$ cat src/rtl/sprite_pkg.sv
// Shared definitions for the sprite controllers.
// anim_state_t : animation sequencer states
// SCREEN_W/H   : visible screen size, shared by every sprite controller
package sprite_pkg;

  typedef enum logic [1:0] {
    IDLE = 2'd0,
    PLAY = 2'd1,
    HOLD = 2'd2
  } anim_state_t;

  localparam int SCREEN_W = 640;
  localparam int SCREEN_H = 480;

endpackage

$ cat src/rtl/sprite_addr_gen.sv
// Sprite ROM address generator.
// Turns the current draw pixel into a ROM address inside the active frame,
// optionally mirrored horizontally, and flags whether the pixel lies inside
// the sprite box. Outputs are registered: one cycle of latency.
// Ports:
//   vga_clk, reset        : pixel clock, synchronous active-high reset
//   flip                  : mirror horizontally
//   sprite_x, sprite_y    : sprite top-left corner on screen
//   draw_x, draw_y        : current pixel from the VGA controller
//   frame_idx             : frame currently displayed
//   rom_address           : ROM address for the pixel (0 when outside)
//   sprite_hit            : pixel inside the sprite box
module sprite_addr_gen #(
  parameter int FRAME_W = 64,
  parameter int FRAME_H = 96,
  parameter int ADDR_W  = 16
) (
  input  logic              vga_clk,
  input  logic              reset,
  input  logic              flip,
  input  logic [9:0]        sprite_x,
  input  logic [9:0]        sprite_y,
  input  logic [9:0]        draw_x,
  input  logic [9:0]        draw_y,
  input  logic [2:0]        frame_idx,
  output logic [ADDR_W-1:0] rom_address,
  output logic              sprite_hit
);

  localparam int FRAME_SIZE = FRAME_W * FRAME_H;

  logic signed [10:0] dx;
  logic signed [10:0] dy;
  logic [9:0]         lx;
  logic               in_box;
  logic [ADDR_W-1:0]  addr_next;

  // Offsets are 11-bit signed so pixels left of / above the sprite go negative.
  assign dx = $signed({1'b0, draw_x}) - $signed({1'b0, sprite_x});
  assign dy = $signed({1'b0, draw_y}) - $signed({1'b0, sprite_y});

  always_comb begin
    in_box    = 1'b0;
    lx        = '0;
    addr_next = '0;
    in_box = !dx[10] && (dx[9:0] < 10'(FRAME_W)) &&
             !dy[10] && (dy[9:0] < 10'(FRAME_H));
    lx = flip ? (10'(FRAME_W - 1) - dx[9:0]) : dx[9:0];
    if (in_box) begin
      addr_next = ADDR_W'(frame_idx) * ADDR_W'(FRAME_SIZE)
                + ADDR_W'(dy[9:0]) * ADDR_W'(FRAME_W)
                + ADDR_W'(lx);
    end
  end

  always_ff @(posedge vga_clk) begin
    if (reset) begin
      rom_address <= '0;
      sprite_hit  <= 1'b0;
    end else begin
      rom_address <= addr_next;
      sprite_hit  <= in_box;
    end
  end

endmodule

$ cat src/rtl/sprite_anim_ctrl.sv
// Animation sequencer and address generator for one sprite ROM/palette pair.
// Steps the displayed frame on vertical-blank ticks and maps the current draw
// pixel into the active frame's ROM address. The ROM samples rom_address on
// the falling edge, so colour is available on the following rising edge.
// Ports:
//   vga_clk, reset        : pixel clock, synchronous active-high reset
//   vsync                 : VGA vsync level (active-low); tick = falling edge
//   start, loop           : start pulse, loop mode sampled with start
//   stop                  : abort to IDLE showing frame 0 (beats start)
//   flip                  : mirror horizontally
//   sprite_x/y, draw_x/y  : sprite position and current pixel
//   rom_address, sprite_hit : registered pixel address and in-box flag
//   frame_idx             : frame currently displayed
//   busy                  : animating (PLAY or HOLD)
//   done                  : 1-cycle pulse when a one-shot finishes
module sprite_anim_ctrl
  import sprite_pkg::*;
#(
  parameter int FRAME_W     = 64,
  parameter int FRAME_H     = 96,
  parameter int NUM_FRAMES  = 8,
  parameter int FRAME_TICKS = 6,
  parameter int ADDR_W      = 16
) (
  input  logic              vga_clk,
  input  logic              reset,
  input  logic              vsync,
  input  logic              start,
  input  logic              loop,
  input  logic              stop,
  input  logic              flip,
  input  logic [9:0]        sprite_x,
  input  logic [9:0]        sprite_y,
  input  logic [9:0]        draw_x,
  input  logic [9:0]        draw_y,
  output logic [ADDR_W-1:0] rom_address,
  output logic              sprite_hit,
  output logic [2:0]        frame_idx,
  output logic              busy,
  output logic              done
);

  // A 1-bit counter still works when FRAME_TICKS is 1 (it just stays 0).
  localparam int CNT_W = (FRAME_TICKS > 1) ? $clog2(FRAME_TICKS) : 1;

  anim_state_t      state;
  logic [CNT_W-1:0] tick_cnt;
  logic             loop_latch;
  logic             vsync_prev;
  logic             tick;
  logic             last_tick;
  logic             last_frame;

  // History starts high so a vsync held low out of reset is not a tick.
  always_ff @(posedge vga_clk) begin
    if (reset) vsync_prev <= 1'b1;
    else       vsync_prev <= vsync;
  end

  assign tick       = vsync_prev & ~vsync;
  assign last_tick  = (tick_cnt == CNT_W'(FRAME_TICKS - 1));
  assign last_frame = (frame_idx == 3'(NUM_FRAMES - 1));

  // Sequencer: stop beats start, start restarts from any state.
  always_ff @(posedge vga_clk) begin
    if (reset) begin
      state      <= IDLE;
      tick_cnt   <= '0;
      loop_latch <= 1'b0;
      frame_idx  <= '0;
      busy       <= 1'b0;
      done       <= 1'b0;
    end else begin
      done <= 1'b0;
      if (stop) begin
        state     <= IDLE;
        tick_cnt  <= '0;
        frame_idx <= '0;
        busy      <= 1'b0;
      end else if (start) begin
        state      <= PLAY;
        tick_cnt   <= '0;
        loop_latch <= loop;
        frame_idx  <= '0;
        busy       <= 1'b1;
      end else begin
        case (state)
          IDLE: begin
            frame_idx <= '0;
            busy      <= 1'b0;
          end
          PLAY: begin
            if (tick) begin
              if (last_tick) begin
                tick_cnt <= '0;
                if (!last_frame) begin
                  frame_idx <= frame_idx + 3'd1;
                end else if (loop_latch) begin
                  frame_idx <= '0;
                end else begin
                  state <= HOLD;
                  done  <= 1'b1;
                end
              end else begin
                tick_cnt <= tick_cnt + CNT_W'(1);
              end
            end
          end
          HOLD: begin
            if (tick) begin
              state     <= IDLE;
              frame_idx <= '0;
              busy      <= 1'b0;
            end
          end
          default: begin
            state     <= IDLE;
            frame_idx <= '0;
            busy      <= 1'b0;
          end
        endcase
      end
    end
  end

  sprite_addr_gen #(
    .FRAME_W (FRAME_W),
    .FRAME_H (FRAME_H),
    .ADDR_W  (ADDR_W)
  ) u_addr_gen (
    .vga_clk     (vga_clk),
    .reset       (reset),
    .flip        (flip),
    .sprite_x    (sprite_x),
    .sprite_y    (sprite_y),
    .draw_x      (draw_x),
    .draw_y      (draw_y),
    .frame_idx   (frame_idx),
    .rom_address (rom_address),
    .sprite_hit  (sprite_hit)
  );

endmodule

$ cat config.mk
export PLATFORM = ihp-sg13g2
export DESIGN_NAME = sprite_anim_ctrl
export DESIGN_NICKNAME = d
export VERILOG_FILES = /design/src/rtl/sprite_pkg.sv /design/src/rtl/sprite_addr_gen.sv /design/src/rtl/sprite_anim_ctrl.sv
export SDC_FILE = /design/constraint.sdc
export NUM_CORES = 1
export LEC_CHECK = 0
export ABC_AREA = 1
export BUFFER_PORTS_ARGS = -buffer_cell sg13g2_buf_2
export CAP_MARGIN = 10
export CORE_ASPECT_RATIO = 1.1
export CORE_MARGIN = 30
export CORE_UTILIZATION = 35
export DETAILED_ROUTE_END_ITERATION = 8
export SLEW_MARGIN = 20
export SYNTH_ARGS = -nofsm -noshare
export SYNTH_HDL_FRONTEND = slang
export SYNTH_SLANG_ARGS = --single-unit
$ cat constraint.sdc
create_clock -name vga_clk -period 3.84 [get_ports vga_clk]
set_input_delay 0.384 -clock vga_clk [delete_from_list [all_inputs] [get_ports vga_clk]]
set_output_delay 0.384 -clock vga_clk [all_outputs]
set_load 0.02 [all_outputs]
Word level (Yosys, flattened, before mapping)
Index checks and enable logic that the tools add are counted.
{ "word_totals": {"reg_bits": 29, "in_bits": 47, "wordCells": 81} }
{ "classes": {"mux": 19, "reduce_logical": 16, "mul": 1, "bitwise": 9, "addsub": 7, "n_lt_le_gt_ge": 2, "n_eq_ne": 17} }
{ "ops": {"columns": ["operator", "count"], "rows": [
  ["$sub 10x10->11", 2],
  ["$lt 10x7->1 const B", 2],
  ["$mux 3", 6],
  ["$ne 3x3->1 const B", 6],
  ["$add 16x10->16", 1],
  ["$add 16x16->16", 1],
  ["$ne 2x2->1 const B", 7],
  ["$reduce_and 6->1", 2],
  ["$mux 10", 1],
  ["$mux 2", 5],
  ["$sub 6x10->10 const A", 1],
  ["$not 1->1", 8],
  ["$reduce_or 7->1", 1],
  ["$add 3x1->3 const B", 2],
  ["$eq 3x3->1 const B", 2],
  ["$pmux 2 s3", 1],
  ["$pmux 3 s2", 1],
  ["$reduce_and 2->1", 3],
  ["$mul 3x2->5 const B", 1],
  ["$mux 1", 4],
  ["$reduce_and 4->1", 1],
  ["$reduce_or 2->1", 2],
  ["$logic_and 1x1->1", 3],
  ["$reduce_or 3->1", 1],
  ["6 further kinds", 7]
]} }

Depth between registers and ports, before layout
Gate-level depths: netlist of run 1.
{ "depth": {"depth_word": 7, "mapped_depth": 27} }

Modules after synthesis
A second synthesis of run 1 with hierarchy kept.
{ "hier_totals": {"cells_unflattened": 343, "hier_area_um2": 4341.8} }
{ "by_module_without_submodules": {"columns": ["mod", "n_inst", "cells_per_inst", "area_per_inst_um2", "seq_area_each_um2"], "rows": [
  ["sprite_addr_gen", 1, 261, 3182.4, 832.8],
  ["sprite_anim_ctrl", 1, 82, 1159.4, 587.9]
]} }

Least setup slack after synthesis of run 1
OpenSTA, ideal clock, no wires.
{ "synth_timing": {"path_kind": "input port to flip-flop", "from": "input sprite_x[0]", "to": "register u_addr_gen.rom_address[15]", "path_slack_ps": 1743, "stages": 25, "arrival_time_ps": 1975, "path_buffers": 0, "cell_sequence": "inv_4 > nor2_2 > o21ai_1 > nand2_1 > nand2_2 > nand2_2 > nand3_1 > nand3_1 > nand2_1 > nand3_1 > nand2_1 > nand2_2 > xnor2_1 > nand2_1 > nand2_1 > nand2_1 > nand2_1 > nand2_2 > nand2_2 > nand3_1 > nand3_1 > nand3_1 > nand2_1 > nand2_1 > a21oi_2"} }
{ "synth_between": {"elab_chain_len": 7, "elab_cells_between_ends": 11} }
{ "synth_lines": {"columns": ["element", "line", "rtl"], "rows": [
  ["from (decl)", "sprite_anim_ctrl.sv:32", "input logic [9:0] sprite_x,"],
  ["$sub 10x10->11 *", "sprite_addr_gen.sv:39", "assign dx = $signed({1'b0, draw_x}) - $signed({1'b0, sprite_x});"],
  ["branches (longest 6 deep; another with $add 16x10->16)", null, null],
  ["to (signal assigned)", "sprite_addr_gen.sv:61", "rom_address <= addr_next;"],
  ["to (decl)", "sprite_addr_gen.sv:26", "output logic [ADDR_W-1:0] rom_address,"]
]} }
Mark *: on every way between the ends.
A chain may end at the register's enable or synchronous reset.

Worst setup path after layout of run 1
{ "layout_timing": {"from": "input sprite_y[0]", "to": "register u_addr_gen.rom_address[6]"} }
{ "layout_between": {"elab_chain_len": 6, "elab_cells_between_ends": 9} }
{ "layout_lines": {"columns": ["element", "line", "rtl"], "rows": [
  ["from (decl)", "sprite_anim_ctrl.sv:33", "input logic [9:0] sprite_y,"],
  ["$sub 10x10->11 *", "sprite_addr_gen.sv:40", "assign dy = $signed({1'b0, draw_y}) - $signed({1'b0, sprite_y});"],
  ["branches (longest 5 deep; another with $add 16x16->16)", null, null]
]} }
Marked as above.

==> flow_metrics.py, run 1 <==
metrics = {
    "sta": {
        "final.setup.tns_ps": 0,
        "final_period_minus_worst_setup_slack_ps": 2280,
        "worst_hold_slack_ps": 290,
        "finalSetupViolations": 0,
        "timing.final.crit_share": 0.593,
        "max_slew_margin": 0.920,
        "finalMaxSlewViolations": 0,
        "pins_over_their_fanout_limit": 0,
        "timing.fmax_ghz": 0.439,
        "finalHoldViolCount": 0,
        "grt_setup_unrepaired": "false",
        "tightestPinTransition_ps": 201,
        "timing.clock.skew_ps": 2.75,
    },
    "cts": {
        "postCtsResizedCells": 0,
        "path_clk_slew_ps": 40,
        "root_buffer_master": "buf_4",
        "ctsHoldBuffers": 0,
        "clkSinkCount": 29,
        "cts_tree": "done",
        "cts.htree.levels": 3,
        "cts_bufs_inserted": 9,
        "cts.repair_timing.setup_buffer_count": 0,
        "worstSkewPairLatency_ps": 220,
        "cts_max_path_buffers": 2,
    },
    "global_routing": {
        "grt_overflow": 0,
        "grt_start_max_net_pins": 9,
        "global_route_wire_length_before_repair_mm": 12.4,
        "antenna_found_initial": 0,
        "gr-usage-all-layers": 0.0404,
        "vias_in_the_first_global_route": 2164,
    },
    "cells_and_area": {
        "nets": 479,
        "drive_above_1_share": 0.224,
        "layout.filler_cells": 730,
        "diodes": 0,
        "syn_to_final_growth_pct": 23.4,
        "area.sequential_sq_um": 1420,
        "total_area_of_multi_input_combinational_cells_sq_um": 2320,
    },
    "synth": {
        "synth.top_cells.by_area": "dfrbpq_1 (35%), xnor2_1 (11%), nand2_1 (10%)",
        "synth_cells": 326,
        "primary_ff_master_synth": "dfrbpq_1",
        "synth-seq-area-share": 0.351,
        "synth_seq_cells": 29,
        "syn-mean-instance-area_sq_um": 12.4,
        "yosys-top-cells-count": "nand2_1 (56), inv_1 (43), nor2_1 (38)",
        "netlist.area_leader.share": 0.351,
        "synth.lib_cells_used.distinct": 24,
        "yosys_warnings": 1,
        "syn_area_sq_um": 4050,
        "synth_most_common_cell": "nand2_1",
        "yosys.area.top_type": "dfrbpq_1",
    },
    "floorplanning": {
        "dieArea_sq_um": 28100,
        "die_width_um": 163,
        "initial_utilization": 0.361,
        "taps": 0,
        "boundaryPins": 69,
        "die_height_um": 173,
        "std_cell_rows": 29,
        "placeableCoreArea_sq_um": 11200,
    },
    "setup_path": {
        "critical_path.startpoint_type": "primary input",
        "required_ps": 3930,
        "path_buf_inv": 6,
        "endpoint_kind": "flop",
        "critical_path.top_delay_family": "simple AND/OR/NAND/NOR gates",
        "critical_path.reg2reg.startpoint": "frame_idx[0]",
        "ff2ff_setup_slack_ps": 2640,
        "worst_path_max_delay_cell": "nor2_1",
        "worstSetupPathType": "in -> reg",
        "worst_path_largest_cell_delay_ps": 180,
        "worst-endpoint-arrival_ps": 2370,
        "cp_common_cell": "a21oi_1",
        "cp-startpoint": "sprite_y[0]",
        "worstRegToRegCells": 11,
        "rr_endpoint": "u_addr_gen.rom_address[14]",
        "critical_path_peak_fanout": 7,
        "ordered_cell_list_for_the_critical_path": "buf_2 -> nor2b_1 -> nor2_1 -> a21oi_1 -> inv_1 -> a21oi_1 -> inv_1 -> a21oi_1 -> nand2_1 -> nand3_1 -> nand3_1 -> nand2_1 -> inv_1 -> o21ai_1 -> a21oi_1 -> xnor2_1 -> nand4_1 -> nor2_1 -> inv_2 -> buf_1 -> nor3_1",
    },
    "route": {
        "drt-wirelength-per-cell_um": 18.9,
        "detailedRoute.firstIterationViolations": 55,
        "vias_per_cell": 4.78,
        "drt.antenna.violating_nets": 0,
        "route.detailed.drc": 0,
        "detailedRoute.firstPassIterationCount": 4,
        "dr_total_vias": 2071,
        "final_wl_mm": 8.17,
    },
    "hold_path": {
        "hold-path-endpoint": "loop_latch",
        "worst_hold_startpoint": "reset",
        "timing.hold.worst_path_depth": 2,
        "worst_hold_path_type": "in -> reg",
    },
    "power_and_ir_drop": {
        "vdd_drop_max_mv": 1.25,
        "pwr_density_cell_nw_per_um2": 148,
        "p_leak_uw": 0.404,
    },
    "place": {
        "dp_hpwl_mm": 7.17,
        "gp_congestion": 0.535,
        "port-buffer-count": 68,
    },
    "outcome": {
        "status": "completed",
    },
    "flow_run": {
        "cap_viol_max_count": 0,
    },
}
## cell type report
class / instances / share of cell area
repair buffers: 69 / 0.125
clock inverters: 3 / 0.00327
multi-input cells: 247 / 0.465
clock buffers: 9 / 0.0262
flip-flops and latches: 29 / 0.285
tie cells: 29 / 0.0422
inverters: 47 / 0.0534
## worst max path at each step
stage	to	slack [ps]	depth (start not counted)
floorplan	u_addr_gen.rom_address[15]	1740	25
global placement	u_addr_gen.rom_address[14]	1400	26
detailed placement	u_addr_gen.rom_address[6]	1330	21
CTS	u_addr_gen.rom_address[6]	1570	21
global route	u_addr_gen.rom_address[14]	1330	26
finish	u_addr_gen.rom_address[6]	1560	21
## placed cells by master, fill, tap and decap left out, types with 3 or more instances in the layout
cell type / n
nor2_1: 38
nor2b_1: 12
xor2_1: 6
nand2_2: 12
tiehi: 29
nor3_1: 11
and2_1: 3
inv_1: 46
buf_4: 9
nor2_2: 3
nand2b_1: 17
a22oi_1: 3
o21ai_1: 8
dfrbpq_1: 29
nand3_1: 18
buf_2: 68
inv_2: 3
a21oi_1: 24
nand2_1: 56
xnor2_1: 32
## per-stage QoR
step                      instances  instance area, sq um   util  power, uW  setup slack (ps)
after global placement          421                  4850  0.432        579              1400
final                           433                  4990  0.446        738              1560
after CTS                       433                  4990  0.446        744              1570
after floorplan                 354                  4250      -        543              1740
after detailed placement        421                  4850  0.432        583              1330
after global routing            433                  4990  0.446        778              1330
## where the power goes
group          switching (uW)  internal [uW]
clock                    71.3           87.7
combinational            94.5           72.1
sequential              0.987            411
## cells by family after synthesis
logic type | after synthesis | share of synthesized area
simple gates | 172 | 0.351
buf+inv | 49 | 0.0731
other cells | 1 | 0.00179
xor+xnor | 38 | 0.136
flops | 29 | 0.351
compound gates | 37 | 0.0865
## layer usage
metal / routed length, um / GRT usage / up-vias
Metal5: 0 / 0 / -
Metal4: 55 / 0 / 0
Metal3: 3770 / 0.0686 / 10
Metal2: 4340 / 0.0962 / 842
Metal1: - / - / 1219
## sequential cells by signal, summed over array words and instances, names as in the netlist
signal,cells
u_addr_gen.rom_address,16
state,2
frame_idx,3
busy,1
u_addr_gen.sprite_hit,1
tick_cnt,3
loop_latch,1
vsync_prev,1
done,1
Power figures use the tool's default switching activity.
==> inputs of run 2 (changes only) <==
Settings changed: ABC_AREA 1 to 0.
Clock period 3.84 ns to 2 ns, I/O delays scaled along.
==> run 2 against run 1 <==
Effect of this change: the flow now finishes with violations (setup timing); combinational power rose to 2.9 times the previous value; final area grew 27%; first-iteration DRC count rose to 3.2 times the previous value; largest cell class unchanged; final cell count increased by 28%; sequential share of layout area is 6.0 points lower.
==> flow_metrics.py, run 2 <==
metrics = {
    "place": {
        "post-place-cells": 533,
        "gp_congestion": 0.526,
        "dp_hpwl_mm": 9.11,
        "port-buffer-count": 68,
    },
    "route": {
        "route.detailed.drc": 0,
        "detailedRoute.firstPassIterationCount": 4,
        "final_wl_mm": 10.6,
        "dr_total_vias": 2803,
        "drt-wirelength-per-cell_um": 19.1,
        "drt.antenna.violating_nets": 0,
        "detailedRoute.firstIterationViolations": 178,
        "vias_per_cell": 5.07,
    },
    "floorplanning": {
        "boundaryPins": 69,
        "std_cell_rows": 31,
        "taps": 0,
        "die_height_um": 180,
        "dieArea_sq_um": 30500,
        "die_width_um": 169,
        "placeableCoreArea_sq_um": 12700,
        "initial_utilization": 0.361,
    },
    "global_routing": {
        "gr-usage-all-layers": 0.0465,
        "grt_start_max_net_pins": 9,
        "global_route_wire_length_before_repair_mm": 16.5,
        "grt_overflow": 0,
        "antenna_found_initial": 0,
        "vias_in_the_first_global_route": 2728,
    },
    "synth": {
        "yosys.area_share.xor_xnor": 0.152,
        "yosys_warnings": 1,
        "synth_most_common_cell": "nor2_1",
        "dominant_combinational_cell_family_by_area_after_synthesis": "simple AND/OR/NAND/NOR gates",
        "syn_area_sq_um": 4590,
        "yosys-top-cells-count": "nor2_1 (44), xnor2_1 (39), dfrbpq_1 (29)",
        "synth.lib_cells_used.distinct": 31,
        "synth-compound-area-share": 0.157,
        "primary_ff_master_synth": "dfrbpq_1",
        "synth-seq-area-share": 0.310,
        "synth_seq_cells": 29,
        "netlist.area_leader.share": 0.310,
        "syn-mean-instance-area_sq_um": 13.0,
        "yosys.area.top_type": "dfrbpq_1",
        "synth_cells": 352,
        "synth.top_cells.by_area": "dfrbpq_1 (31%), xnor2_1 (12%), nor2_1 (7.0%)",
        "synth.area.mux_share": 0.0127,
        "post_synthesis_share_of_cell_area_spent_on_and_or_nand_and_nor_gates": 0.320,
    },
    "cts": {
        "cts.htree.levels": 3,
        "cts_tree": "done",
        "path_clk_slew_ps": 40,
        "root_buffer_master": "buf_4",
        "worstSkewPairLatency_ps": 220,
        "cts_max_path_buffers": 2,
        "clkSinkCount": 29,
        "cts_bufs_inserted": 9,
    },
    "sta": {
        "timing.clock.skew_ps": 4.92,
        "finalMaxSlewViolations": 0,
        "final_period_minus_worst_setup_slack_ps": 2300,
        "grt_setup_unrepaired": "true",
        "fin_ws_ps": -304,
        "tightestPinTransition_ps": 265,
        "worst_hold_slack_ps": 120,
        "timing.fmax_ghz": 0.434,
        "finalSetupViolations": 4,
        "pins_over_their_fanout_limit": 0,
        "finalHoldViolCount": 0,
        "timing.final.crit_share": 1.15,
        "max_slew_margin": 0.894,
    },
    "outcome": {
        "violations_in_the_final_reports": "setup timing",
        "status": "finished, violations left",
    },
    "setup_path": {
        "required_ps": 2100,
        "endpoint_kind": "flop",
        "worstSetupPathType": "in -> reg",
        "cp-startpoint": "draw_x[0]",
        "path_buf_inv": 3,
        "critical_path_peak_fanout": 7,
        "worst_path_max_delay_cell": "a221oi_1",
        "critical_path.reg2reg.startpoint": "frame_idx[0]",
        "critical_path.top_delay_family": "compound AO/OA/AOI/OAI gates",
        "ff2ff_setup_slack_ps": 780,
        "cp_common_cell": "a221oi_1",
        "critical_path.startpoint_type": "primary input",
        "critical_path_depth": 18,
        "cp_endpoint": "u_addr_gen.rom_address[13]",
        "worst-endpoint-arrival_ps": 2400,
        "worstRegToRegCells": 9,
        "worst_path_largest_cell_delay_ps": 210,
        "ordered_cell_list_for_the_critical_path": "buf_8 -> nand2b_2 -> a221oi_1 -> a221oi_1 -> o21ai_1 -> a221oi_1 -> buf_2 -> xnor2_1 -> a21o_1 -> a221oi_1 -> a22oi_1 -> or3_1 -> a22oi_1 -> buf_2 -> a21oi_1 -> a221oi_1 -> nand3_1 -> a21oi_1",
        "rr_endpoint": "u_addr_gen.rom_address[14]",
    },
    "power_and_ir_drop": {
        "pwr_density_cell_nw_per_um2": 250,
        "vdd_drop_max_mv": 2.67,
        "p_leak_uw": 0.421,
    },
    "flow_run": {
        "cap_viol_max_count": 0,
    },
    "cells_and_area": {
        "total_area_of_multi_input_combinational_cells_sq_um": 3000,
        "diodes": 0,
        "drive_above_1_share": 0.179,
        "flip_flop_count_of_the_largest_register_after_layout": 16,
        "largestRegisters": "u_addr_gen.rom_address: 16 flops, frame_idx: 3 flops, tick_cnt: 3 flops",
        "most_flop_heavy_register": "u_addr_gen.rom_address",
        "syn_to_final_growth_pct": 38.1,
        "nets": 599,
        "post_layout_nonfiller_instances": 553,
        "layout_common_cells": "buf_1 (96), buf_2 (72), nor2_1 (41)",
        "leading_cell_type_in_the_layout_fill_and_taps_excluded": "buf_1",
        "area.sequential_sq_um": 1420,
        "layout.filler_cells": 797,
        "post-route-util": 0.498,
    },
    "hold_path": {
        "timing.hold.worst_path_depth": 2,
        "worst_hold_path_type": "in -> reg",
    },
}
## run 2: cell count changes after synthesis, sizes merged, moves of 9 or more
cell and delta:
inv -25, nand2 -48, buf +9, o21ai +18
## run 2: report_power, final
group	total, uW	internal, uW	switching, uW
sequential	789	788	1.63
combinational	485	238	247
clock	309	168	140
total	1580	1190	389
## run 2: repair_timing
action	4_1_cts	5_1_grt
pin swaps	7	22
setup buffers	3	5
setup endpoints to repair	7	17
resized for setup	4	10
hold buffers	0	0
## run 2: area by class of cell
| class | instances | share of cell area |
|---|---|---|
| repair buffers | 172 | 0.227 |
| multi-input cells | 289 | 0.474 |
| clock buffers | 9 | 0.0206 |
| flip-flops and latches | 29 | 0.224 |
| inverters | 22 | 0.0189 |
| clock inverters | 3 | 0.00258 |
| tie cells | 29 | 0.0332 |
## run 2: worst min path at each step
stage	from	endpoint	slack [ps]
2_1_floorplan	state[1]	done	250
3_3_place_gp	state[1]	done	260
3_5_place_dp	state[1]	done	260
4_1_cts	stop	state[0]	110
5_1_grt	stop	state[0]	100
6_report	stop	state[0]	120
## run 2: cell families after synthesis
group | after synthesis
other cells | 1
flops | 29
mux | 3
simple gates | 168
compound gates | 70
buf+inv | 33
xor+xnor | 48
## run 2: per-layer routing
metal | track usage | wire [um] | vias up | share of wire
Metal3 | 0.0631 | 3890 | 42 | 0.37
Metal2 | 0.130 | 6500 | 1168 | 0.62
Metal4 | 0 | 179 | 0 | 0.017
Metal1 | - | - | 1593 | -
Metal5 | 0 | 0 | - | 0
## run 2: through the flow
step / total power (uW) / setup TNS (ps) / instance area [sq um] / setup WS [ps]
finish: 1580 / -1070 / 6330 / -304
detailed placement: 1260 / -4900 / 6040 / -545
global route: 1670 / -2000 / 6330 / -480
global placement: 1240 / -3900 / 6040 / -481
CTS: 1580 / -979 / 6230 / -286
floorplan: 1100 / -2020 / 4790 / -480
==> inputs of run 3 (changes only) <==
Settings changed: ABC_AREA 0 to 1, BUFFER_PORTS_ARGS -buffer_cell sg13g2_buf_2 to -buffer_cell sg13g2_buf_1, CORE_MARGIN 30 to 17.
==> run 3 against run 2 <==
Effect of this change: largest cell class unchanged; sequential cell count is the same; worst setup slack gained 370 ps; clock-buffer cell count is the same; the flow now finishes without violations; utilization shrank 1.6 points; first-iteration DRC count shrank 63%; worst hold slack lost 4.3 ps; critical endpoint is now u_addr_gen.rom_address[14]; total power shrank 7.1%; largest power group unchanged.
==> flow_metrics.py, run 3 (synthesis gave the netlist of run 1 again) <==
metrics = {
    "floorplanning": {
        "boundaryPins": 69,
        "dieArea_sq_um": 20000,
        "placeableCoreArea_sq_um": 11200,
        "taps": 0,
        "initial_utilization": 0.361,
        "std_cell_rows": 29,
        "die_width_um": 137,
        "die_height_um": 147,
    },
    "global_routing": {
        "grt_start_max_net_pins": 9,
        "gr-usage-all-layers": 0.0526,
        "grt_overflow": 0,
        "global_route_wire_length_before_repair_mm": 12.0,
        "antenna_found_initial": 0,
        "vias_in_the_first_global_route": 2279,
        "grt.metal3_usage": 0.0860,
        "top_usage_layer": "Metal2",
        "use_metal4": 0,
        "grt_util_metal2": 0.128,
    },
    "sta": {
        "finalSetupViolations": 0,
        "finalMaxSlewViolations": 0,
        "fin_ws_ps": 69.1,
        "final.setup.tns_ps": 0,
        "max_slew_margin": 0.910,
        "pins_over_their_fanout_limit": 0,
        "grt_setup_unrepaired": "true",
        "final_period_minus_worst_setup_slack_ps": 1930,
        "timing.clock.skew_ps": 1.83,
        "timing.fmax_ghz": 0.518,
        "tightestPinTransition_ps": 226,
        "finalHoldViolCount": 0,
        "timing.final.crit_share": 0.965,
    },
    "cts": {
        "cts_max_path_buffers": 2,
        "clkSinkCount": 29,
        "worstSkewPairLatency_ps": 210,
        "path_clk_slew_ps": 40,
        "ctsHoldBuffers": 0,
        "root_buffer_master": "buf_4",
        "cts_bufs_inserted": 9,
        "cts.htree.levels": 3,
        "cts_tree": "done",
    },
    "setup_path": {
        "rr_endpoint": "u_addr_gen.rom_address[14]",
        "worstRegToRegCells": 11,
        "required_ps": 2100,
        "endpoint_kind": "flop",
        "ff2ff_setup_slack_ps": 820,
        "critical_path.startpoint_type": "primary input",
        "cp_endpoint": "u_addr_gen.rom_address[14]",
        "critical_path_peak_fanout": 3,
        "cp-startpoint": "sprite_x[1]",
        "worst-endpoint-arrival_ps": 2030,
        "critical_path.reg2reg.startpoint": "frame_idx[0]",
        "worstSetupPathType": "in -> reg",
    },
    "hold_path": {
        "worst_hold_path_type": "in -> reg",
    },
    "route": {
        "drt.antenna.violating_nets": 0,
        "vias_per_cell": 4.59,
        "detailedRoute.firstIterationViolations": 66,
        "drt-wirelength-per-cell_um": 15.3,
        "detailedRoute.firstPassIterationCount": 4,
        "route.detailed.drc": 0,
        "dr_total_vias": 2239,
        "final_wl_mm": 7.47,
    },
    "cells_and_area": {
        "syn_to_final_growth_pct": 33.5,
        "nets": 534,
        "flip_flop_count_of_the_largest_register_after_layout": 16,
        "most_flop_heavy_register": "u_addr_gen.rom_address",
        "drive_above_1_share": 0.0963,
        "largestRegisters": "u_addr_gen.rom_address: 16 flops, frame_idx: 3 flops, tick_cnt: 3 flops",
        "diodes": 0,
        "leading_cell_type_in_the_layout_fill_and_taps_excluded": "buf_1",
        "layout_common_cells": "buf_1 (117), nand2_1 (51), inv_1 (46)",
        "post-route-util": 0.482,
    },
    "power_and_ir_drop": {
        "p_leak_uw": 0.378,
        "pwr_density_cell_nw_per_um2": 272,
        "total_power_uw": 1470,
        "vdd_drop_max_mv": 2.65,
    },
    "place": {
        "dp_slack_ps": -201,
        "port-buffer-count": 68,
        "dp_hpwl_mm": 6.40,
        "gp_congestion": 0.522,
    },
    "flow_run": {
        "cap_viol_max_count": 0,
    },
    "outcome": {
        "status": "completed",
    },
}
run 3: cell types whose count changed in the layout (fill, tap and decap cells not counted), sizes merged, moves of 7 or more:
cell    before  now
buf        181  133
nor2b       19   12
a221oi       7    0
inv         25   50
o21ai       26    8
xnor2       39   32
a21o         8    1
nand2       20   68
a22oi       10    3
run 3: stage by stage:
step / instances / cell area (sq um) / hold WS [ps]
final: 488 / 5400 / 116
after global routing: 488 / 5400 / 99.6
after CTS: 478 / 5210 / 108
after detailed placement: 466 / 5070 / 286
after global placement: 466 / 5070 / 283
after floorplan: 354 / 4250 / 259
run 3: metal layers:
layer	vias up	share of wire	wire length, um
Metal1	1330	-	-
Metal2	897	0.55	4090
Metal4	0	0.014	103
Metal5	-	0	0
Metal3	12	0.44	3270
run 3: worst max-delay path, stage by stage:
cell	delay (ps)
buf_16	60
inv_8	20
nor2_2	30
o21ai_1	110
nand2_1	80
nand2_2	40
nand2_2	50
nand3_1	50
nand3_1	110
nand2_2	50
nand3_1	80
buf_2	110
nand2_2	50
nand2_2	70
nand2_2	40
nand2_2	50
nand2_2	40
nor2_2	40
o21ai_1	140
nand2_2	80
nand2_2	40
nand3_1	90
nand3_1	70
nand3_1	120
nand3_1	70
nand2_1	60
nor2_1	60
run 3: area by class of cell:
cell class | instances | area, sq um
Fill cell | 731 | 5800
Sequential cell | 29 | 1420
Clock buffer | 9 | 131
Clock inverter | 3 | 16.3
Inverter | 47 | 281
Timing Repair Buffer | 124 | 974
Tie cell | 29 | 210
Multi-Input combinational cell | 247 | 2370
run 3: worst min path at each step:
stage               slack, ps        start          end  depth (start not counted)
finish                    120        reset   loop_latch                          2
floorplan                 260        reset   loop_latch                          1
global route              100        reset   loop_latch                          2
CTS                       110        reset   loop_latch                          2
detailed placement        290  tick_cnt[2]  tick_cnt[2]                          2
global placement          280  tick_cnt[2]  tick_cnt[2]                          2
run 3: repair_timing:
item,CTS,global route
setup buffers,0,10
resized for setup,0,21
setup endpoints to repair,0,17
run 3: where the power goes:
| part | switching (uW) | internal [uW] |
|---|---|---|
| Combinational | 204 | 175 |
| Sequential | 1.86 | 789 |
| Clock | 133 | 168 |
